`config.mk`:
```
export PLATFORM = ihp-sg13g2
export DESIGN_NAME = frame_wr_arbiter_flat
export DESIGN_NICKNAME = d
export VERILOG_FILES = /design/src/rtl/frame_wr_arbiter_if.sv /design/src/rtl/frame_wr_arbiter.sv /design/src/flat_wrapper.sv
export SDC_FILE = /design/constraint.sdc
export NUM_CORES = 1
export LEC_CHECK = 0
export BUFFER_PORTS_ARGS = -buffer_cell sg13g2_buf_2
export CELL_PAD_IN_SITES_DETAIL_PLACEMENT = 0
export CELL_PAD_IN_SITES_GLOBAL_PLACEMENT = 2
export CORE_MARGIN = 20
export CORE_UTILIZATION = 46
export DETAILED_ROUTE_END_ITERATION = 8
export PLACE_DENSITY = 0.81
export SETUP_SLACK_MARGIN = 0.02
export SYNTH_ARGS = -nofsm -noshare
export SYNTH_HDL_FRONTEND = slang
export SYNTH_SLANG_ARGS = --single-unit
```
`constraint.sdc`:
```
create_clock -name clk -period 1.8 [get_ports clk]
set_input_delay 0.27 -clock clk [delete_from_list [all_inputs] [get_ports clk]]
set_output_delay 0.27 -clock clk [all_outputs]
set_load 0.1 [all_outputs]
```
`src/rtl/frame_wr_arbiter_if.sv`:
```
// rtl/frame_wr_arbiter_if.sv - camera-to-framebuffer write bus bundle
//
// Groups every signal between the two capture paths and the framebuffer
// write arbiter. Clock and reset stay outside as plain ports.
//   master : capture side (drives pixel requests and clr_err, sees status)
//   slave  : arbiter side (takes requests, drives status and the BRAM port)
//
// Signals
//   req_1/2, addr_1/2, pixel_1/2   per-camera pixel strobe, address, data
//   clr_err                        clears every sticky error flag
//   full_1/2                       camera FIFO holds its full depth
//   ovf_1/2                        sticky: pixel dropped because FIFO full
//   addr_err_1/2                   sticky: pixel dropped, address out of range
//   mem_we, mem_addr, mem_pixel    registered BRAM write port, addr = {cam_sel, addr}

interface frame_wr_arbiter_if #(
    parameter int c_nb_img_pxls = 15,
    parameter int c_nb_buf      = 12
);
    logic                     req_1;
    logic [c_nb_img_pxls-1:0] addr_1;
    logic [c_nb_buf-1:0]      pixel_1;
    logic                     req_2;
    logic [c_nb_img_pxls-1:0] addr_2;
    logic [c_nb_buf-1:0]      pixel_2;
    logic                     clr_err;
    logic                     full_1;
    logic                     full_2;
    logic                     ovf_1;
    logic                     ovf_2;
    logic                     addr_err_1;
    logic                     addr_err_2;
    logic                     mem_we;
    logic [c_nb_img_pxls:0]   mem_addr;
    logic [c_nb_buf-1:0]      mem_pixel;

    modport master (
        output req_1, addr_1, pixel_1, req_2, addr_2, pixel_2, clr_err,
        input  full_1, full_2, ovf_1, ovf_2, addr_err_1, addr_err_2,
        input  mem_we, mem_addr, mem_pixel
    );

    modport slave (
        input  req_1, addr_1, pixel_1, req_2, addr_2, pixel_2, clr_err,
        output full_1, full_2, ovf_1, ovf_2, addr_err_1, addr_err_2,
        output mem_we, mem_addr, mem_pixel
    );
endinterface

```
`src/rtl/frame_wr_arbiter.sv`:
```
// rtl/frame_wr_arbiter.sv - two-camera FIFO + round-robin framebuffer write arbiter
//
// Each camera pushes {addr, pixel} into its own small FIFO. A round-robin
// arbiter pops at most one head per clock onto a registered BRAM write port,
// prefixing the address with the camera-select bit so each image owns one
// half of the framebuffer.
//
// Ports
//   clk   in   rising-edge clock
//   rst   in   asynchronous active-high reset
//   bus   slave modport of frame_wr_arbiter_if (requests in, status and
//         BRAM write port out)

module frame_wr_arbiter #(
    parameter int c_img_pxls    = 19200,
    parameter int c_nb_img_pxls = 15,
    parameter int c_nb_buf      = 12,
    parameter int c_depth       = 4,
    parameter int c_nb_depth    = 2
) (
    input  logic              clk,
    input  logic              rst,
    frame_wr_arbiter_if.slave bus
);

    localparam int c_nb_ent = c_nb_img_pxls + c_nb_buf;

    localparam logic [c_nb_img_pxls-1:0] c_addr_lim = c_nb_img_pxls'(c_img_pxls);
    localparam logic [c_nb_depth:0]      c_full_cnt = (c_nb_depth + 1)'(c_depth);

    typedef enum logic {
        ARB_LAST1 = 1'b0,
        ARB_LAST2 = 1'b1
    } arb_state_t;

    // FIFO storage: entry = {addr, pixel}; no reset needed, pointers and
    // counts define validity.
    logic [c_nb_ent-1:0] fifo1_q [c_depth];
    logic [c_nb_ent-1:0] fifo2_q [c_depth];

    logic [c_nb_depth-1:0] wptr1_q, wptr1_d, rptr1_q, rptr1_d;
    logic [c_nb_depth-1:0] wptr2_q, wptr2_d, rptr2_q, rptr2_d;
    logic [c_nb_depth:0]   cnt1_q, cnt1_d, cnt2_q, cnt2_d;

    arb_state_t               state_q;
    logic                     we_q;
    logic [c_nb_img_pxls:0]   addr_q;
    logic [c_nb_buf-1:0]      pix_q;

    logic ovf1_q, ovf1_d, ovf2_q, ovf2_d;
    logic aerr1_q, aerr1_d, aerr2_q, aerr2_d;

    logic full1, full2, empty1, empty2;
    logic aerr_ev1, aerr_ev2, ovf_ev1, ovf_ev2;
    logic push1, push2, gnt1, gnt2;
    logic [c_nb_ent-1:0] head1, head2;

    assign full1  = (cnt1_q == c_full_cnt);
    assign full2  = (cnt2_q == c_full_cnt);
    assign empty1 = (cnt1_q == '0);
    assign empty2 = (cnt2_q == '0);

    assign head1 = fifo1_q[rptr1_q];
    assign head2 = fifo2_q[rptr2_q];

    // Address error outranks overflow; fullness is judged on the pre-edge
    // count, so a pop on the same edge cannot rescue a push into a full FIFO.
    assign aerr_ev1 = bus.req_1 & ~(bus.addr_1 < c_addr_lim);
    assign aerr_ev2 = bus.req_2 & ~(bus.addr_2 < c_addr_lim);
    assign ovf_ev1  = bus.req_1 & ~aerr_ev1 & full1;
    assign ovf_ev2  = bus.req_2 & ~aerr_ev2 & full2;
    assign push1    = bus.req_1 & ~aerr_ev1 & ~full1;
    assign push2    = bus.req_2 & ~aerr_ev2 & ~full2;

    // Grant from the pre-edge counts only: a pixel pushed this edge into an
    // empty FIFO is not visible to the arbiter until the next edge.
    always_comb begin
        gnt1 = 1'b0;
        gnt2 = 1'b0;
        if (!empty1 && !empty2) begin
            if (state_q == ARB_LAST1) begin
                gnt2 = 1'b1;
            end else begin
                gnt1 = 1'b1;
            end
        end else if (!empty1) begin
            gnt1 = 1'b1;
        end else if (!empty2) begin
            gnt2 = 1'b1;
        end
    end

    always_comb begin
        wptr1_d = push1 ? wptr1_q + 1'b1 : wptr1_q;
        wptr2_d = push2 ? wptr2_q + 1'b1 : wptr2_q;
        rptr1_d = gnt1 ? rptr1_q + 1'b1 : rptr1_q;
        rptr2_d = gnt2 ? rptr2_q + 1'b1 : rptr2_q;

        cnt1_d = cnt1_q;
        if (push1 && !gnt1) begin
            cnt1_d = cnt1_q + 1'b1;
        end else if (!push1 && gnt1) begin
            cnt1_d = cnt1_q - 1'b1;
        end

        cnt2_d = cnt2_q;
        if (push2 && !gnt2) begin
            cnt2_d = cnt2_q + 1'b1;
        end else if (!push2 && gnt2) begin
            cnt2_d = cnt2_q - 1'b1;
        end

        // Set wins over clear when both happen on the same edge.
        ovf1_d  = (ovf1_q  & ~bus.clr_err) | ovf_ev1;
        ovf2_d  = (ovf2_q  & ~bus.clr_err) | ovf_ev2;
        aerr1_d = (aerr1_q & ~bus.clr_err) | aerr_ev1;
        aerr2_d = (aerr2_q & ~bus.clr_err) | aerr_ev2;
    end

    always_ff @(posedge clk) begin
        if (push1) begin
            fifo1_q[wptr1_q] <= {bus.addr_1, bus.pixel_1};
        end
        if (push2) begin
            fifo2_q[wptr2_q] <= {bus.addr_2, bus.pixel_2};
        end
    end

    always_ff @(posedge clk or posedge rst) begin
        if (rst) begin
            wptr1_q <= '0;
            rptr1_q <= '0;
            cnt1_q  <= '0;
            wptr2_q <= '0;
            rptr2_q <= '0;
            cnt2_q  <= '0;
            ovf1_q  <= 1'b0;
            ovf2_q  <= 1'b0;
            aerr1_q <= 1'b0;
            aerr2_q <= 1'b0;
        end else begin
            wptr1_q <= wptr1_d;
            rptr1_q <= rptr1_d;
            cnt1_q  <= cnt1_d;
            wptr2_q <= wptr2_d;
            rptr2_q <= rptr2_d;
            cnt2_q  <= cnt2_d;
            ovf1_q  <= ovf1_d;
            ovf2_q  <= ovf2_d;
            aerr1_q <= aerr1_d;
            aerr2_q <= aerr2_d;
        end
    end

    // Arbiter state plus the registered write port. Reset leaves ARB_LAST2 so
    // camera 1 wins the first contention. Without a grant, address and data
    // hold so the BRAM inputs do not toggle needlessly.
    always_ff @(posedge clk or posedge rst) begin
        if (rst) begin
            state_q <= ARB_LAST2;
            we_q    <= 1'b0;
            addr_q  <= '0;
            pix_q   <= '0;
        end else begin
            we_q <= gnt1 | gnt2;
            if (gnt1) begin
                state_q <= ARB_LAST1;
                addr_q  <= {1'b0, head1[c_nb_ent-1:c_nb_buf]};
                pix_q   <= head1[c_nb_buf-1:0];
            end else if (gnt2) begin
                state_q <= ARB_LAST2;
                addr_q  <= {1'b1, head2[c_nb_ent-1:c_nb_buf]};
                pix_q   <= head2[c_nb_buf-1:0];
            end
        end
    end

    assign bus.full_1     = full1;
    assign bus.full_2     = full2;
    assign bus.ovf_1      = ovf1_q;
    assign bus.ovf_2      = ovf2_q;
    assign bus.addr_err_1 = aerr1_q;
    assign bus.addr_err_2 = aerr2_q;
    assign bus.mem_we     = we_q;
    assign bus.mem_addr   = addr_q;
    assign bus.mem_pixel  = pix_q;

endmodule

```
`src/flat_wrapper.sv`:
```
// flat-port wrapper written by rule: the top's interface ports become plain ports
module frame_wr_arbiter_flat 
#(
    parameter int c_img_pxls    = 19200,
    parameter int c_nb_img_pxls = 15,
    parameter int c_nb_buf      = 12,
    parameter int c_depth       = 4,
    parameter int c_nb_depth    = 2
)
  (clk, rst, bus_req_1, bus_addr_1, bus_pixel_1, bus_req_2, bus_addr_2, bus_pixel_2, bus_clr_err, bus_full_1, bus_full_2, bus_ovf_1, bus_ovf_2, bus_addr_err_1, bus_addr_err_2, bus_mem_we, bus_mem_addr, bus_mem_pixel);
  frame_wr_arbiter_if #(.c_nb_img_pxls(c_nb_img_pxls), .c_nb_buf(c_nb_buf)) bus_i ();
  input  logic clk;
  input  logic rst;
  input wire logic [$bits(bus_i.req_1)-1:0] bus_req_1;
  input wire logic [$bits(bus_i.addr_1)-1:0] bus_addr_1;
  input wire logic [$bits(bus_i.pixel_1)-1:0] bus_pixel_1;
  input wire logic [$bits(bus_i.req_2)-1:0] bus_req_2;
  input wire logic [$bits(bus_i.addr_2)-1:0] bus_addr_2;
  input wire logic [$bits(bus_i.pixel_2)-1:0] bus_pixel_2;
  input wire logic [$bits(bus_i.clr_err)-1:0] bus_clr_err;
  output wire logic [$bits(bus_i.full_1)-1:0] bus_full_1;
  output wire logic [$bits(bus_i.full_2)-1:0] bus_full_2;
  output wire logic [$bits(bus_i.ovf_1)-1:0] bus_ovf_1;
  output wire logic [$bits(bus_i.ovf_2)-1:0] bus_ovf_2;
  output wire logic [$bits(bus_i.addr_err_1)-1:0] bus_addr_err_1;
  output wire logic [$bits(bus_i.addr_err_2)-1:0] bus_addr_err_2;
  output wire logic [$bits(bus_i.mem_we)-1:0] bus_mem_we;
  output wire logic [$bits(bus_i.mem_addr)-1:0] bus_mem_addr;
  output wire logic [$bits(bus_i.mem_pixel)-1:0] bus_mem_pixel;
  assign bus_i.req_1 = bus_req_1;
  assign bus_i.addr_1 = bus_addr_1;
  assign bus_i.pixel_1 = bus_pixel_1;
  assign bus_i.req_2 = bus_req_2;
  assign bus_i.addr_2 = bus_addr_2;
  assign bus_i.pixel_2 = bus_pixel_2;
  assign bus_i.clr_err = bus_clr_err;
  assign bus_full_1 = bus_i.full_1;
  assign bus_full_2 = bus_i.full_2;
  assign bus_ovf_1 = bus_i.ovf_1;
  assign bus_ovf_2 = bus_i.ovf_2;
  assign bus_addr_err_1 = bus_i.addr_err_1;
  assign bus_addr_err_2 = bus_i.addr_err_2;
  assign bus_mem_we = bus_i.mem_we;
  assign bus_mem_addr = bus_i.mem_addr;
  assign bus_mem_pixel = bus_i.mem_pixel;
  frame_wr_arbiter #(.c_img_pxls(c_img_pxls), .c_nb_img_pxls(c_nb_img_pxls), .c_nb_buf(c_nb_buf), .c_depth(c_depth), .c_nb_depth(c_nb_depth)) u_core (.clk(clk), .rst(rst), .bus(bus_i));
endmodule
```
# ---- Word-level counts from Yosys, hierarchy flattened
# Memories as Yosys holds them, arrays and structs flattened.
# Index checks and enable logic that the tools add are counted.
dict set report totals {
  reg_bits 48
  latchBits 0
  ram_bits 216
  romBits 0
  inputBits 59
  output_inout_bits 35
  elab_cells 89
  n_memories 2
}
dict set report classes {
  n_addsub 8
  multipliers 0
  div 0
  order_cmp 2
  n_eq_ne 2
  shifts 0
  muxes 21
  n_bitwise 24
  n_reduce_logical 16
}
# memory depth word_bits rd rd_clocked_by_memory_dff wr line
set mem_list {}
lappend mem_list {u_core.fifo1_q 4 27 1 0 1 frame_wr_arbiter.sv:38} ;# logic [c_nb_ent-1:0] fifo1_q [c_depth];
lappend mem_list {u_core.fifo2_q 4 27 1 0 1 frame_wr_arbiter.sv:39} ;# logic [c_nb_ent-1:0] fifo2_q [c_depth];
# operator n
set op_table {}
lappend op_table {{$mux W16} 2}
lappend op_table {{$lt A15 B15 Y1 const B} 2}
lappend op_table {{$mux W12} 2}
lappend op_table {{$mux W1} 13}
lappend op_table {{$and A1 B1 Y1} 12}
lappend op_table {{$mux W3} 4}
lappend op_table {{$add A2 B1 Y2 const B} 4}
lappend op_table {{$not A1 Y1} 7}
lappend op_table {{$add A3 B1 Y3 const B} 2}
lappend op_table {{$eq A3 B3 Y1 const B} 2}
lappend op_table {{$logic_not A1 Y1} 6}
lappend op_table {{$logic_not A3 Y1} 2}
lappend op_table {{$reduce_bool A2 Y1} 3}
lappend op_table {{$sub A3 B1 Y3 const B} 2}
lappend op_table {{$logic_and A1 B1 Y1} 5}
lappend op_table {{$or A1 B1 Y1} 5}

# ---- Logic depth before layout (Yosys ltp)
# Gate-level depths: netlist of the first run.
dict set report depth {
  ltp_word 10
  depth_mapped 8
  ltp_nobuf 5
}

# ---- Worst setup path before layout of the first run
# OpenSTA, ideal clock, no wires.
dict set report synth_timing {
  path_type {input-to-reg}
  from {in bus_addr_2[14]}
  to {mem u_core.fifo2_q[2][10] (netlist bit)}
  setup_ps 118
  arrival_ps 1221
  required_time_ps 1682
  setup_slack_ps 461
  path_stages 8
  n_path_buf 4
  cell_sequence {buf_8 > and2_1 > a221oi_1 > buf_8 > nand4_1 > buf_4 > buf_16 > mux2_1}
}
dict set report synth_via {
  elab_chain_len 8
}
# element line
set synth_rtl {}
lappend synth_rtl {{start, declared} flat_wrapper.sv:18} ;# input wire logic [$bits(bus_i.addr_2)-1:0] bus_addr_2;
lappend synth_rtl {{$lt A15 B15 Y1} frame_wr_arbiter.sv:69} ;# assign aerr_ev2 = bus.req_2 & ~(bus.addr_2 < c_addr_lim);
lappend synth_rtl {{$not A1 Y1} frame_wr_arbiter.sv:69}
lappend synth_rtl {{$and A1 B1 Y1} frame_wr_arbiter.sv:69}
lappend synth_rtl {{$not A1 Y1} frame_wr_arbiter.sv:73} ;# assign push2 = bus.req_2 & ~aerr_ev2 & ~full2;
lappend synth_rtl {{$and A1 B1 Y1 (2 in a row)} frame_wr_arbiter.sv:73}
lappend synth_rtl {{$mux W1} frame_wr_arbiter.sv:124} ;# if (push2) begin
lappend synth_rtl {{$mux W1 (not written as such)} frame_wr_arbiter.sv:125} ;# fifo2_q[wptr2_q] <= {bus.addr_2, bus.pixel_2};
lappend synth_rtl {{end, declared} frame_wr_arbiter.sv:39}
# Every way passes these cells.

# ---- Worst setup path in the final report of the first run
dict set report layout_timing {
  from {reg u_core.cnt2_q[0]}
  to {out bus_full_2}
}
dict set report layout_via {
  elab_chain_len 1
}
# element line
set layout_rtl {}
lappend layout_rtl {{start, declared} frame_wr_arbiter.sv:43} ;# logic [c_nb_depth:0] cnt1_q, cnt1_d, cnt2_q, cnt2_d;
lappend layout_rtl {{start signal, assigned} frame_wr_arbiter.sv:147} ;# cnt2_q <= cnt2_d;
lappend layout_rtl {{$eq A3 B3 Y1} frame_wr_arbiter.sv:59} ;# assign full2 = (cnt2_q == c_full_cnt);
lappend layout_rtl {{end, declared} flat_wrapper.sv:22} ;# output wire logic [$bits(bus_i.full_2)-1:0] bus_full_2;
# Every way passes these cells.

==> results of run 1 <==
[stage by stage]
stage	setup WS [ns]	util (%)	std cells	area, µm²
after floorplan	0.461	-	996	23500
after global placement	0.178	51.2	1116	24100
after detailed placement	0.135	51.2	1116	24100
after CTS	0.283	55.6	1165	26100
after global routing	0.188	55.6	1165	26100
final	0.326	55.6	1165	26100
[cell usage in the layout (no fill, tap or decap), types with 13 or more instances in the layout]
| master | Yosys | layout |
|---|---|---|
| sg13g2_tiehi | 1 | 216 |
| sg13g2_a22oi_1 | 14 | 14 |
| sg13g2_mux4_1 | 54 | 54 |
| sg13g2_and2_1 | 18 | 18 |
| sg13g2_buf_1 | 19 | 58 |
| sg13g2_buf_16 | 12 | 40 |
| sg13g2_o21ai_1 | 22 | 22 |
| sg13g2_dfrbpq_1 | 264 | 264 |
| sg13g2_buf_2 | 18 | 115 |
| sg13g2_mux2_1 | 244 | 244 |
| sg13g2_inv_1 | 16 | 16 |
| sg13g2_buf_8 | 3 | 13 |
| sg13g2_a21oi_1 | 22 | 22 |
[sequential cells by signal (all words and copies together) (netlist names)]
signal and flops:
u_core.wptr2_q 2, u_core.cnt2_q 3, u_core.state_q 1, u_core.rptr1_q 2, u_core.wptr1_q 2, u_core.bus.mem_we 1
u_core.bus.addr_err_2 1, u_core.rptr2_q 2, u_core.bus.addr_err_1 1, u_core.cnt1_q 3, u_core.bus.ovf_2 1, u_core.fifo2_q 108
u_core.bus.ovf_1 1, u_core.fifo1_q 108, u_core.bus.mem_pixel 12, u_core.bus.mem_addr 16
[power groups by stage]
stage	clock, mW	combinational [mW]	sequential [mW]
3_3_place_gp	0	7.72	13.2
3_5_place_dp	0	7.77	13.3
5_1_grt	5.60	8.30	13.4
6_report	5.33	7.72	13.2
4_1_cts	5.40	7.81	13.2
2_1_floorplan	0	5.42	13.8
[layout make-up]
| type | instances | area, µm² |
|---|---|---|
| fill | 2391 | 20900 |
| sequential | 264 | 12900 |
| multi-input combinational | 439 | 7910 |
| clock buffer | 49 | 2030 |
| timing repair buffer | 181 | 1620 |
| tie | 216 | 1570 |
| inverter | 16 | 87.1 |
[path summary, 6_finish.rpt]
check | from | endpoint | slack [ns] | cells past startpoint
max | u_core.cnt2_q[0] | bus_full_2 | 0.33 | 4
min in group asynchronous | rst | u_core.bus.mem_addr[3] | 0.29 | 2
max reg2reg | u_core.cnt2_q[0] | u_core.bus.mem_pixel[11] | 0.40 | 4
min | bus_req_2 | u_core.bus.addr_err_2 | 0.16 | 3
min reg2reg | u_core.wptr1_q[1] | u_core.wptr1_q[1] | 0.31 | 1
max in group asynchronous | rst | u_core.bus.mem_addr[13] | 1.01 | 4
[per-layer routing]
| layer | track usage (%) | vias up | wire (µm) |
|---|---|---|---|
| Metal1 | - | 3697 | - |
| Metal2 | 18.1 | 3068 | 20400 |
| Metal3 | 12.3 | 19 | 17100 |
| Metal4 | 0 | 0 | 89 |
| Metal5 | 0 | - | 0 |
[logic make-up (layout without fill, tap and decap cells)]
| kind of cell | Yosys count | count (layout) |
|---|---|---|
| multiplexers | 298 | 298 |
| flip-flops | 264 | 264 |
| buffers and inverters | 77 | 246 |
| AO/OA/AOI/OAI | 68 | 68 |
| AND/OR/NAND/NOR | 61 | 61 |
| XOR/XNOR | 12 | 12 |
| other | 1 | 216 |
[worst reg2reg max path, stage by stage (launching register included)]
cell and delay (ns):
sg13g2_dfrbpq_1 0.23, sg13g2_nor3_1 0.30, sg13g2_nand2_1 0.37, sg13g2_buf_2 0.23, sg13g2_mux2_1 0.16
==> report_table.html, run 1 <==
<table>
<tr><th>Metric</th><th>Value</th></tr>
<tr><th colspan="2">Placed design</th></tr>
<tr><td>RD Place Congestion</td><td>roughly 0.50</td></tr>
<tr><td>Placed wire-length estimate</td><td>28,600 µm</td></tr>
<tr><td>Port buffer count</td><td>93</td></tr>
<tr><th colspan="2">Power and ir drop</th></tr>
<tr><td>PwrDens</td><td>1000 nW/µm²</td></tr>
<tr><td>Worst supply voltage drop on vdd</td><td>9.27 mV</td></tr>
<tr><td>Internal Power</td><td>19.7 mW</td></tr>
<tr><td>Net switching power</td><td>about 6.5 mW</td></tr>
<tr><td>Flop pwr share</td><td>50.2%</td></tr>
<tr><td>Share of total power in combinational logic</td><td>29.5%</td></tr>
<tr><td>Leakage</td><td>approximately 1500 nW</td></tr>
<tr><td>Part of the power in the clock network</td><td>about a fifth</td></tr>
<tr><td>Switching share of power</td><td>24.8%</td></tr>
<tr><td>Total power</td><td>between 20 and 30 mW</td></tr>
<tr><th colspan="2">Logic synthesis</th></tr>
<tr><td>Share of synthesized area spent on multiplexers</td><td>between 20% and 30%</td></tr>
<tr><td>Sequential cell area fraction in the yosys report</td><td>58.8%</td></tr>
<tr><td>Share of the synthesized area in compound gates (AO/OA/AOI/OAI)</td><td>3.13%</td></tr>
<tr><td>Number of standard cells after synthesis</td><td>781</td></tr>
<tr><td>Xor/xnor share of the synthesized area</td><td>less than 1%</td></tr>
<tr><td>Leading cell type by number of instances after synthesis</td><td>sg13g2_dfrbpq_1</td></tr>
<tr><td>Yosys synthesis warning count</td><td>1</td></tr>
<tr><td>Flip-flop and latch count after synthesis</td><td>264</td></tr>
<tr><td>Synth cell count leaders</td><td>264 x sg13g2_dfrbpq_1, 244 x sg13g2_mux2_1, 54 x sg13g2_mux4_1</td></tr>
<tr><td>Top area cells in the synthesized netlist</td><td>sg13g2_dfrbpq_1 59%, sg13g2_mux2_1 20%, sg13g2_mux4_1 9.4%</td></tr>
<tr><td>Library cell occupying the most area in the post-synthesis netlist</td><td>sg13g2_dfrbpq_1</td></tr>
<tr><td>Syn_area_per_cell</td><td>28.1 µm²</td></tr>
<tr><td>Area fraction in and, or, nand and nor cells after synthesis</td><td>2.56%</td></tr>
<tr><td>Main combinational cell family by area after synthesis</td><td>multiplexers</td></tr>
<tr><td>Yosys top cell area share</td><td>58.8%</td></tr>
<tr><td>Count of unique library cells instantiated by Yosys</td><td>30</td></tr>
<tr><td>Top_reg_cell synth</td><td>sg13g2_dfrbpq_1</td></tr>
<tr><td>Post-synthesis instance area</td><td>22,000 µm²</td></tr>
<tr><th colspan="2">Clock tree</th></tr>
<tr><td>CTS buffer count</td><td>42</td></tr>
<tr><td>Setup fix buffers added after clock tree synthesis</td><td>0</td></tr>
<tr><td>Source-to-sink clock delay at the later pin of the worst-skew pair</td><td>about 0.30 ns</td></tr>
<tr><td>Total number of clock tree sinks</td><td>264</td></tr>
<tr><td>Post-CTS Hold Fix Bufs</td><td>0</td></tr>
<tr><td>Clock tree from TritonCTS</td><td>built</td></tr>
<tr><td>Bufs on Longest Clock Path</td><td>3</td></tr>
<tr><td>Clock input transition at the sequential cells of the worst setup and hold paths</td><td>0.03 ns</td></tr>
<tr><td>Clock tree root buffer cell</td><td>sg13g2_buf_8</td></tr>
<tr><td>Number of levels the H-tree was split into</td><td>3</td></tr>
<tr><td>Number of gates resized after CTS</td><td>0</td></tr>
<tr><th colspan="2">Floorplanning</th></tr>
<tr><td>Die Span Y</td><td>between 200 and 300 µm</td></tr>
<tr><td>Floorplan core area</td><td>47,100 µm²</td></tr>
<tr><td>Placement Rows</td><td>57</td></tr>
<tr><td>Number of ports placed on the die boundary</td><td>between 90 and 100</td></tr>
<tr><td>Number of tap cells inserted</td><td>0</td></tr>
<tr><td>Die width</td><td>around 260 µm</td></tr>
<tr><td>Total Die Area</td><td>approximately 67,000 µm²</td></tr>
<tr><td>Initial core utilization</td><td>46.7%</td></tr>
<tr><th colspan="2">Setup path</th></tr>
<tr><td>Slowest-stage cell, CP</td><td>sg13g2_buf_2</td></tr>
<tr><td>Crit path buf inv count</td><td>2</td></tr>
<tr><td>Data arrival time at the worst-slack endpoint</td><td>1.20 ns</td></tr>
<tr><td>Stage delay of the slowest cell on the critical path</td><td>0.25 ns</td></tr>
<tr><td>Capturing element type of the critical path</td><td>output port</td></tr>
<tr><td>Start-to-end type of the worst setup path</td><td>register to output port</td></tr>
<tr><td>Family with the most delay on the worst path</td><td>buffers and inverters</td></tr>
<tr><td>Required time at the endpoint of the critical path</td><td>around 1.5 ns</td></tr>
<tr><td>CP Cell Sequence</td><td>nor2_1, nand2_1, inv_1, buf_2</td></tr>
<tr><td>CP Launch Type</td><td>register</td></tr>
<tr><td>Worst-path maximum fanout</td><td>7</td></tr>
<tr><th colspan="2">Timing</th></tr>
<tr><td>Max-fanout violation count</td><td>0</td></tr>
<tr><td>Worst hold slack</td><td>0.162 ns</td></tr>
<tr><td>Slew Limit Headroom</td><td>85.4%</td></tr>
<tr><td>Fmax</td><td>679 MHz</td></tr>
<tr><td>Hold violation total from the final report</td><td>0</td></tr>
<tr><td>Period minus WS final</td><td>1.47 ns</td></tr>
<tr><td>Period Utilization, post-route</td><td>81.9%</td></tr>
<tr><td>Setup clock skew after layout</td><td>0.00694 ns</td></tr>
<tr><td>Final setup violation count</td><td>0</td></tr>
<tr><td>Setup repair after global routing missed its margin</td><td>false</td></tr>
<tr><td>Aggregate negative setup slack</td><td>0 ns</td></tr>
<tr><td>Worst Tran Pin Value</td><td>0.367 ns</td></tr>
<tr><td>Final count of pins violating max slew</td><td>0</td></tr>
<tr><th colspan="2">Global routing</th></tr>
<tr><td>GRT Resource Usage Total</td><td>around 7.5%</td></tr>
<tr><td>Pin count of the biggest net entering global routing</td><td>9</td></tr>
<tr><td>Antenna violations before repair</td><td>0</td></tr>
<tr><td>Congestion Overflow GR</td><td>0</td></tr>
<tr><td>First-pass GRT wire length</td><td>56,900 µm</td></tr>
<tr><td>Number of global-route vias before repair</td><td>7,760</td></tr>
<tr><th colspan="2">Min path</th></tr>
<tr><td>Hold crit path type</td><td>input pin to register</td></tr>
<tr><th colspan="2">Final layout</th></tr>
<tr><td>Area added between synthesis and finish</td><td>18.9%</td></tr>
<tr><td>Final nets</td><td>1,219</td></tr>
<tr><td>Inserted Diodes</td><td>0</td></tr>
<tr><td>Proportion of layout cells with a drive suffix above 1</td><td>14.8%</td></tr>
<tr><th colspan="2">Drt</th></tr>
<tr><td>Wire per inst</td><td>roughly 32 µm</td></tr>
<tr><td>Vias per Instance</td><td>between 5 and 6</td></tr>
<tr><td># DRC</td><td>0</td></tr>
<tr><td>First-pass DRT Iterations</td><td>4</td></tr>
<tr><td>1st-iter DRT viols</td><td>about 220</td></tr>
<tr><td>DRT Wirelength</td><td>roughly 38,000 µm</td></tr>
<tr><td>Vias post-DR</td><td>6,784</td></tr>
<tr><td>Remaining antenna violation count</td><td>0</td></tr>
<tr><th colspan="2">Status</th></tr>
<tr><td>Outcome</td><td>completed</td></tr>
<tr><th colspan="2">Flow run</th></tr>
<tr><td>Reported max-cap violation count</td><td>0</td></tr>
</table>
Power figures use the tool's default switching activity.
==> run 2, diff against run 1 <==
ABC_AREA = 1   (was default)
CORE_UTILIZATION = 41   (was 46)
clock period = 1.4 ns   (was 1.8 ns; I/O delays follow)
==> report_table.html, run 2 <==
<table>
<tr><th>Metric</th><th>Value</th></tr>
<tr><th colspan="2">Timing</th></tr>
<tr><td>Final setup violation count</td><td>0 (unchanged)</td></tr>
<tr><td>Worst hold slack</td><td>0.0824 ns (-0.0794 ns)</td></tr>
<tr><td>Slew Limit Headroom</td><td>89.9% (+4.5 points)</td></tr>
<tr><td>Worst Tran Pin Value</td><td>0.253 ns (-0.114 ns)</td></tr>
<tr><td>Fmax</td><td>778 MHz</td></tr>
<tr><td>Hold violation total from the final report</td><td>0 (unchanged)</td></tr>
<tr><td>Period Utilization, post-route</td><td>between 90% and 100%</td></tr>
<tr><td>Final count of pins violating max slew</td><td>0 (unchanged)</td></tr>
<tr><td>Worst setup slack after layout</td><td>0.115 ns (-0.212 ns)</td></tr>
<tr><td>Period minus WS final</td><td>approximately 1.3 ns</td></tr>
<tr><td>Setup clock skew after layout</td><td>0.00705 ns (+0.000104 ns)</td></tr>
<tr><td>Max-fanout violation count</td><td>0 (unchanged)</td></tr>
<tr><td>Setup repair after global routing missed its margin</td><td>true</td></tr>
<tr><th colspan="2">Logic synthesis</th></tr>
<tr><td>Top area cells in the synthesized netlist</td><td>sg13g2_dfrbpq_1 56%, sg13g2_o21ai_1 13%, sg13g2_nand2_1 8.8%</td></tr>
<tr><td>Synth cell count leaders</td><td>320 x sg13g2_o21ai_1, 281 x sg13g2_nand2_1, 264 x sg13g2_dfrbpq_1</td></tr>
<tr><td>Flip-flop and latch count after synthesis</td><td>264 (unchanged)</td></tr>
<tr><td>Yosys top cell area share</td><td>56.0% (-2.9 points)</td></tr>
<tr><td>Count of unique library cells instantiated by Yosys</td><td>29 (-3.3%)</td></tr>
<tr><td>Sequential cell area fraction in the yosys report</td><td>56.0% (-2.9 points)</td></tr>
<tr><td>Post-synthesis instance area</td><td>23,100 µm² (+5.1%)</td></tr>
<tr><td>Yosys synthesis warning count</td><td>1 (unchanged)</td></tr>
<tr><td>Top_reg_cell synth</td><td>sg13g2_dfrbpq_1</td></tr>
<tr><td>Library cell occupying the most area in the post-synthesis netlist</td><td>sg13g2_dfrbpq_1</td></tr>
<tr><td>Syn_area_per_cell</td><td>16.8 µm² (-40%)</td></tr>
<tr><td>Leading cell type by number of instances after synthesis</td><td>sg13g2_o21ai_1</td></tr>
<tr><td>Number of standard cells after synthesis</td><td>1,374 (+76%)</td></tr>
<tr><th colspan="2">Global routing</th></tr>
<tr><td>GRT Resource Usage Total</td><td>7.60% (+0.13 points)</td></tr>
<tr><td>Layer carrying the most global-route usage</td><td>Metal2</td></tr>
<tr><td>Congestion Overflow GR</td><td>0 (unchanged)</td></tr>
<tr><td>Antenna violations before repair</td><td>0 (unchanged)</td></tr>
<tr><td>Number of global-route vias before repair</td><td>10,400 (+35%)</td></tr>
<tr><td>Grt Metal3 use</td><td>12.7% (+0.39 points)</td></tr>
<tr><td>Global-route Metal4 utilization</td><td>0% (unchanged)</td></tr>
<tr><td>GR Layer Usage Metal2</td><td>18.2% (+0.11 points)</td></tr>
<tr><td>Pin count of the biggest net entering global routing</td><td>9 (unchanged)</td></tr>
<tr><td>First-pass GRT wire length</td><td>69,000 µm (+21%)</td></tr>
<tr><th colspan="2">Drt</th></tr>
<tr><td>Metal3 Wirelength</td><td>20,400 µm (+19%)</td></tr>
<tr><td>1st-iter DRT viols</td><td>343 (+58%)</td></tr>
<tr><td>DRT Wirelength</td><td>44,700 µm (+19%)</td></tr>
<tr><td># DRC</td><td>0 (unchanged)</td></tr>
<tr><td>Remaining antenna violation count</td><td>0 (unchanged)</td></tr>
<tr><td>Wire per inst</td><td>24.6 µm (-24%)</td></tr>
<tr><td>Wl on Metal2</td><td>23,700 µm (+17%)</td></tr>
<tr><td>First-pass DRT Iterations</td><td>4 (unchanged)</td></tr>
<tr><td>Metal4 WL</td><td>562 µm (+530%)</td></tr>
<tr><td>Vias per Instance</td><td>5.46 (-6.2%)</td></tr>
<tr><td>Vias post-DR</td><td>9,934 (+46%)</td></tr>
<tr><th colspan="2">Setup path</th></tr>
<tr><td>Worst-case register-to-register setup slack</td><td>0.11 ns (-0.29 ns)</td></tr>
<tr><td>Startpoint of the worst setup timing path</td><td>u_core.cnt2_q[0]</td></tr>
<tr><td>Critical path destination</td><td>u_core.fifo2_q[3][26]</td></tr>
<tr><td>Capturing element type of the critical path</td><td>register</td></tr>
<tr><td>Start-to-end type of the worst setup path</td><td>register to register</td></tr>
<tr><td>CP Launch Type</td><td>register</td></tr>
<tr><td>Start of the worst register-to-register path</td><td>u_core.cnt2_q[0]</td></tr>
<tr><td>Worst-path maximum fanout</td><td>7 (unchanged)</td></tr>
<tr><td>Critical R2R Capture</td><td>u_core.fifo2_q[3][26]</td></tr>
<tr><td>Required time at the endpoint of the critical path</td><td>1.57 ns (+0.04 ns)</td></tr>
<tr><td>FF-to-FF path depth</td><td>8 (+4)</td></tr>
<tr><td>Data arrival time at the worst-slack endpoint</td><td>1.45 ns (+0.25 ns)</td></tr>
<tr><th colspan="2">Floorplanning</th></tr>
<tr><td>Number of tap cells inserted</td><td>0 (unchanged)</td></tr>
<tr><td>Initial core utilization</td><td>41.6% (-5.1 points)</td></tr>
<tr><td>Die Span Y</td><td>277 µm (+7.3%)</td></tr>
<tr><td>Total Die Area</td><td>77,000 µm² (+15%)</td></tr>
<tr><td>Die width</td><td>277 µm (+7.3%)</td></tr>
<tr><td>Floorplan core area</td><td>55,600 µm² (+18%)</td></tr>
<tr><td>Number of ports placed on the die boundary</td><td>94 (unchanged)</td></tr>
<tr><td>Placement Rows</td><td>62 (+8.8%)</td></tr>
<tr><th colspan="2">Clock tree</th></tr>
<tr><td>Number of levels the H-tree was split into</td><td>3 (unchanged)</td></tr>
<tr><td>Source-to-sink clock delay at the later pin of the worst-skew pair</td><td>0.31 ns (about the same)</td></tr>
<tr><td>Clock input transition at the sequential cells of the worst setup and hold paths</td><td>0.03 ns (about the same)</td></tr>
<tr><td>Clock tree root buffer cell</td><td>sg13g2_buf_8</td></tr>
<tr><td>CTS buffer count</td><td>42 (unchanged)</td></tr>
<tr><td>Bufs on Longest Clock Path</td><td>3 (unchanged)</td></tr>
<tr><td>Total number of clock tree sinks</td><td>264 (unchanged)</td></tr>
<tr><td>Clock tree from TritonCTS</td><td>built</td></tr>
<tr><th colspan="2">Final layout</th></tr>
<tr><td>Proportion of layout cells with a drive suffix above 1</td><td>14.5% (-0.38 points)</td></tr>
<tr><td>Utilization after layout</td><td>49.7% (-5.8 points)</td></tr>
<tr><td>Fin cells</td><td>1,818 (+56%)</td></tr>
<tr><td>Highest-count cells in the layout ignoring fill and taps</td><td>320 x sg13g2_o21ai_1, 280 x sg13g2_nand2_1, 264 x sg13g2_dfrbpq_1, 216 x sg13g2_tiehi, 127 x sg13g2_buf_2</td></tr>
<tr><td>Area added between synthesis and finish</td><td>19.6%</td></tr>
<tr><td>Final nets</td><td>1,872 (+54%)</td></tr>
<tr><td>Number of fillers in the final layout</td><td>3,271 (+37%)</td></tr>
<tr><td>Most common cell after layout, fill and taps aside</td><td>sg13g2_o21ai_1</td></tr>
<tr><td>Inserted Diodes</td><td>0 (unchanged)</td></tr>
<tr><th colspan="2">Flow run</th></tr>
<tr><td>Reported max-cap violation count</td><td>0 (unchanged)</td></tr>
<tr><th colspan="2">Min path</th></tr>
<tr><td>Hold crit path type</td><td>input pin to register</td></tr>
<tr><th colspan="2">Placed design</th></tr>
<tr><td>RD Place Congestion</td><td>0.482 (-4.4%)</td></tr>
<tr><td>Port buffer count</td><td>93 (unchanged)</td></tr>
<tr><td>Placed wire-length estimate</td><td>34,600 µm (+21%)</td></tr>
<tr><td>Pre-CTS setup slack</td><td>-0.0920 ns (-0.227 ns)</td></tr>
<tr><td>Cell count after placement</td><td>1,764 (+58%)</td></tr>
<tr><th colspan="2">Power and ir drop</th></tr>
<tr><td>Leakage</td><td>1900 nW (+27%)</td></tr>
<tr><td>Total power</td><td>33.0 mW (+26%)</td></tr>
<tr><td>Worst supply voltage drop on vdd</td><td>40.5 mV (+340%)</td></tr>
<tr><td>PwrDens</td><td>1190 nW/µm² (+19%)</td></tr>
<tr><th colspan="2">Status</th></tr>
<tr><td>Outcome</td><td>completed</td></tr>
</table>
[run 2: changes by cell type after synthesis, moves of 40 or more]
| cell | change |
|---|---|
| sg13g2_mux4_1 | -54 |
| sg13g2_nand2_1 | +269 |
| sg13g2_a21oi_1 | +98 |
| sg13g2_buf_8 | +40 |
| sg13g2_inv_1 | +109 |
| sg13g2_o21ai_1 | +298 |
| sg13g2_mux2_1 | -244 |
[run 2: worst min-delay path by stage]
stage | from | to | slack, ns | cells past startpoint
3_3_place_gp | u_core.fifo1_q[0][1] | u_core.fifo1_q[0][1] | 0.27 | 2
5_1_grt | bus_clr_err | u_core.bus.ovf_1 | 0.05 | 2
2_1_floorplan | u_core.fifo1_q[1][8] | u_core.fifo1_q[1][8] | 0.26 | 2
3_5_place_dp | u_core.fifo1_q[1][0] | u_core.fifo1_q[1][0] | 0.28 | 2
6_report | bus_clr_err | u_core.bus.ovf_1 | 0.08 | 2
4_1_cts | bus_clr_err | u_core.bus.ovf_1 | 0.05 | 2
[run 2: through the flow]
step	TNS, ns	instance area [µm²]
4_1_cts	0	27600
6_report	0	27600
3_5_place_dp	-0.846	25500
5_1_grt	0	27600
2_1_floorplan	0	24700
3_3_place_gp	-0.0174	25500
[run 2: worst max-delay path, stage by stage, from the launching register on]
cell and delay (ns):
sg13g2_dfrbpq_1 0.23, sg13g2_inv_2 0.07, sg13g2_nand3_1 0.09, sg13g2_nand3_1 0.17, sg13g2_inv_4 0.06, sg13g2_nand3_1 0.13, sg13g2_buf_1 0.15, sg13g2_buf_1 0.14
sg13g2_o21ai_1 0.11
[run 2: routing by layer]
metal / vias to the layer above / part of all wire, %
Metal5: - / 0
Metal4: 0 / 1.3
Metal3: 82 / 46
Metal2: 4445 / 53
Metal1: 5407 / -
[run 2: report_power, final]
part / internal, mW / switching (mW)
logic: 3.42 / 6.44
clock network: 4.60 / 2.33
registers: 15.0 / 1.19
total: 23.1 / 9.96
[run 2: final cells by class]
type                       instances  area, µm²  share of cell area (%)
inverter                         138        826                    2.99
tie                              216       1570                    5.67
multi-input combinational        874       7640                    27.7
timing repair buffer             277       2640                    9.56
sequential                       264      12900                    46.8
clock buffer                      49       2030                    7.33
[run 2: logic make-up (layout without fill, tap and decap cells)]
logic type      count (synthesis)  after routing  share of synthesized area (%)
buf+inv                       235            464                           11.0
simple gates                  387            387                           13.2
other cells                     1            216                         0.0314
xor+xnor                        9              9                          0.565
compound gates                478            478                           19.2
flops                         264            264                           56.0
[run 2: repair_timing]
action / in CTS / in global routing
setup buffers: 1 / 4
setup endpoints to repair: 4 / 42
pin swaps: 1 / 3
hold buffers: 0 / 0
gates cloned: 0 / 0
endpoints found under the hold margin: 0 / 0
resized for setup: 0 / 9
==> run 3, diff against run 2 <==
PLACE_DENSITY = default   (was 0.81)
PLACE_DENSITY_LB_ADDON = 0.1   (was default)
==> report_table.html, run 3 (synthesized netlist as in run 2, its figures left out) <==
<table>
<tr><th>Metric</th><th>Value</th></tr>
<tr><th colspan="2">Status</th></tr>
<tr><td>Outcome</td><td>completed</td></tr>
<tr><th colspan="2">Timing</th></tr>
<tr><td>Fmax</td><td>790 MHz (+1.6%)</td></tr>
<tr><td>Worst hold slack</td><td>0.0945 ns (+0.0121 ns)</td></tr>
<tr><td>Period minus WS final</td><td>1.27 ns (-0.0203 ns)</td></tr>
<tr><td>Slew Limit Headroom</td><td>89.6% (-0.31 points)</td></tr>
<tr><td>Max-fanout violation count</td><td>0 (unchanged)</td></tr>
<tr><td>Aggregate negative setup slack</td><td>0 ns (unchanged)</td></tr>
<tr><td>Final setup violation count</td><td>0 (unchanged)</td></tr>
<tr><td>Final count of pins violating max slew</td><td>0 (unchanged)</td></tr>
<tr><td>Worst Tran Pin Value</td><td>0.261 ns (+0.00786 ns)</td></tr>
<tr><td>Setup repair after global routing missed its margin</td><td>false</td></tr>
<tr><td>Setup clock skew after layout</td><td>0.00730 ns (+0.000257 ns)</td></tr>
<tr><td>Hold violation total from the final report</td><td>0 (unchanged)</td></tr>
<tr><td>Worst setup slack after layout</td><td>0.135 ns (+0.0203 ns)</td></tr>
<tr><td>Period Utilization, post-route</td><td>90.4% (-1.5 points)</td></tr>
<tr><th colspan="2">Global routing</th></tr>
<tr><td>First-pass GRT wire length</td><td>69,000 µm (about the same)</td></tr>
<tr><td>GRT Resource Usage Total</td><td>7.64% (+0.037 points)</td></tr>
<tr><td>Congestion Overflow GR</td><td>0 (unchanged)</td></tr>
<tr><td>Antenna violations before repair</td><td>0 (unchanged)</td></tr>
<tr><td>Pin count of the biggest net entering global routing</td><td>9 (unchanged)</td></tr>
<tr><td>Number of global-route vias before repair</td><td>10,400 (-0.30%)</td></tr>
<tr><th colspan="2">Floorplanning</th></tr>
<tr><td>Floorplan core area</td><td>55,600 µm² (unchanged)</td></tr>
<tr><td>Total Die Area</td><td>77,000 µm² (unchanged)</td></tr>
<tr><td>Initial core utilization</td><td>41.6% (unchanged)</td></tr>
<tr><td>Number of ports placed on the die boundary</td><td>94 (unchanged)</td></tr>
<tr><td>Placement Rows</td><td>62 (unchanged)</td></tr>
<tr><td>Die width</td><td>277 µm (unchanged)</td></tr>
<tr><td>Die Span Y</td><td>277 µm (unchanged)</td></tr>
<tr><td>Number of tap cells inserted</td><td>0 (unchanged)</td></tr>
<tr><th colspan="2">Power and ir drop</th></tr>
<tr><td>Share of total power in combinational logic</td><td>30.2% (+0.3 points)</td></tr>
<tr><td>Internal Power</td><td>23.2 mW (+0.48%)</td></tr>
<tr><td>PwrDens</td><td>1200 nW/µm² (about the same)</td></tr>
<tr><td>Flop pwr share</td><td>49.0% (about the same)</td></tr>
<tr><td>Net switching power</td><td>9.98 mW (+0.17%)</td></tr>
<tr><td>Leakage</td><td>1890 nW (-0.62%)</td></tr>
<tr><td>Worst supply voltage drop on vdd</td><td>22.9 mV (-43%)</td></tr>
<tr><td>Part of the power in the clock network</td><td>20.9% (about the same)</td></tr>
<tr><td>Switching share of power</td><td>30.1% (-0.065 points)</td></tr>
<tr><td>Total power</td><td>33.1 mW (+0.38%)</td></tr>
<tr><th colspan="2">Clock tree</th></tr>
<tr><td>Clock tree root buffer cell</td><td>sg13g2_buf_8</td></tr>
<tr><td>Total number of clock tree sinks</td><td>264 (unchanged)</td></tr>
<tr><td>Clock input transition at the sequential cells of the worst setup and hold paths</td><td>0.03 ns (about the same)</td></tr>
<tr><td>Clock tree from TritonCTS</td><td>built</td></tr>
<tr><td>Number of levels the H-tree was split into</td><td>3 (unchanged)</td></tr>
<tr><td>Bufs on Longest Clock Path</td><td>3 (unchanged)</td></tr>
<tr><td>CTS buffer count</td><td>42 (unchanged)</td></tr>
<tr><td>Source-to-sink clock delay at the later pin of the worst-skew pair</td><td>0.31 ns (about the same)</td></tr>
<tr><th colspan="2">Setup path</th></tr>
<tr><td>Start-to-end type of the worst setup path</td><td>register to register</td></tr>
<tr><td>Data arrival time at the worst-slack endpoint</td><td>1.44 ns (about the same)</td></tr>
<tr><td>Required time at the endpoint of the critical path</td><td>1.57 ns (about the same)</td></tr>
<tr><td>Worst-path maximum fanout</td><td>8 (+1)</td></tr>
<tr><td>Capturing element type of the critical path</td><td>register</td></tr>
<tr><td>CP Launch Type</td><td>register</td></tr>
<tr><th colspan="2">Final layout</th></tr>
<tr><td>Utilization after layout</td><td>49.9% (+0.16 points)</td></tr>
<tr><td>Most common cell after layout, fill and taps aside</td><td>sg13g2_o21ai_1</td></tr>
<tr><td>Inserted Diodes</td><td>0 (unchanged)</td></tr>
<tr><td>Final nets</td><td>1,875 (+0.16%)</td></tr>
<tr><td>Number of fillers in the final layout</td><td>3,302 (+0.95%)</td></tr>
<tr><td>Area added between synthesis and finish</td><td>20.0%</td></tr>
<tr><td>Highest-count cells in the layout ignoring fill and taps</td><td>320 x sg13g2_o21ai_1, 281 x sg13g2_nand2_1, 264 x sg13g2_dfrbpq_1, 216 x sg13g2_tiehi, 134 x sg13g2_buf_2</td></tr>
<tr><td>Area used by sequential logic in the layout</td><td>12,900 µm² (unchanged)</td></tr>
<tr><td>Fin cells</td><td>1,821 (+0.17%)</td></tr>
<tr><td>Proportion of layout cells with a drive suffix above 1</td><td>15.2% (+0.74 points)</td></tr>
<tr><td>Multi-input combinational cell area</td><td>7640 µm² (about the same)</td></tr>
<tr><td>Final design instance area without fill</td><td>27,700 µm² (+0.32%)</td></tr>
<tr><th colspan="2">Placed design</th></tr>
<tr><td>Placed wire-length estimate</td><td>34,500 µm (-0.40%)</td></tr>
<tr><td>Cell count after placement</td><td>1,768 (+0.23%)</td></tr>
<tr><td>Pre-CTS setup slack</td><td>-0.104 ns (-0.0117 ns)</td></tr>
<tr><td>Port buffer count</td><td>93 (unchanged)</td></tr>
<tr><td>RD Place Congestion</td><td>0.486 (+0.81%)</td></tr>
<tr><td>Placed cell area</td><td>25,600 µm² (+0.40%)</td></tr>
<tr><th colspan="2">Drt</th></tr>
<tr><td>DRT Wirelength</td><td>44,700 µm (about the same)</td></tr>
<tr><td>First-pass DRT Iterations</td><td>4 (unchanged)</td></tr>
<tr><td>Vias post-DR</td><td>9,839 (-0.96%)</td></tr>
<tr><td>1st-iter DRT viols</td><td>283 (-17%)</td></tr>
<tr><td># DRC</td><td>0 (unchanged)</td></tr>
<tr><td>Vias per Instance</td><td>5.40 (-1.1%)</td></tr>
<tr><td>Remaining antenna violation count</td><td>0 (unchanged)</td></tr>
<tr><td>Wire per inst</td><td>24.5 µm (-0.20%)</td></tr>
<tr><th colspan="2">Flow run</th></tr>
<tr><td>Reported max-cap violation count</td><td>0 (unchanged)</td></tr>
<tr><th colspan="2">Min path</th></tr>
<tr><td>Hold crit path type</td><td>input pin to register</td></tr>
</table>
==> run 3: cell types whose count changed in the layout (fill, tap and decap cells not counted), sizes merged <==
cell / change
buf: +3
==> run 3: path summary, 6_finish.rpt <==
| path | depth (start not counted) | startpoint | slack, ns | endpoint |
|---|---|---|---|---|
| min in group asynchronous | 2 | rst | 0.21 | u_core.bus.mem_pixel[6] |
| worst max register to register | 8 | u_core.cnt2_q[0] | 0.13 | u_core.fifo2_q[1][24] |
| worst max-delay path | 8 | u_core.cnt2_q[0] | 0.13 | u_core.fifo2_q[1][24] |
| worst min-delay path | 2 | bus_clr_err | 0.09 | u_core.bus.addr_err_1 |
| max in group asynchronous | 4 | rst | 0.81 | u_core.bus.mem_addr[6] |
| worst min register to register | 2 | u_core.fifo1_q[1][21] | 0.28 | u_core.fifo1_q[1][21] |
==> run 3: final cells by class <==
class                   count  area share [%]
flip-flops and latches    264            46.6
tie cells                 216            5.65
clock buffers              49            7.31
inverters                 138            2.98
multi-input cells         874            27.6
repair buffers            280            9.86
==> run 3: repair_timing <==
| action | in CTS | in global routing |
|---|---|---|
| hold buffers | 0 | 0 |
| resized for setup | 0 | 5 |
| endpoints found under the hold margin | 0 | 0 |
| endpoints found under the setup margin | 0 | 15 |
| setup buffers | 0 | 4 |
==> run 3: power by group through the flow <==
stage	clock network (mW)	registers (mW)	logic [mW]
after floorplan	0	17.3	6.16
after detailed placement	0	16.3	10.0
after global routing	7.30	16.5	11.2
final	6.92	16.2	10.0
after global placement	0	16.3	9.89
after CTS	7.03	16.3	10.0
==> run 3: critical path, cell delays in order, from the launching register on <==
cell and delay [ns]:
sg13g2_dfrbpq_1 0.22, sg13g2_inv_2 0.06, sg13g2_nand3_1 0.06, sg13g2_nand3_1 0.17
sg13g2_inv_4 0.07, sg13g2_nand3_1 0.19, sg13g2_buf_4 0.17, sg13g2_buf_4 0.11
sg13g2_o21ai_1 0.08
==> run 3: routing by layer <==
metal / vias to the layer above / global-route usage [%] / share of wire [%] / routed length, µm
Metal1: 5411 / - / - / -
Metal2: 4379 / 18.4 / 54 / 24000
Metal3: 47 / 12.8 / 46 / 20300
Metal4: 2 / 0 / 0.51 / 228
Metal5: - / 0 / 0.18 / 80
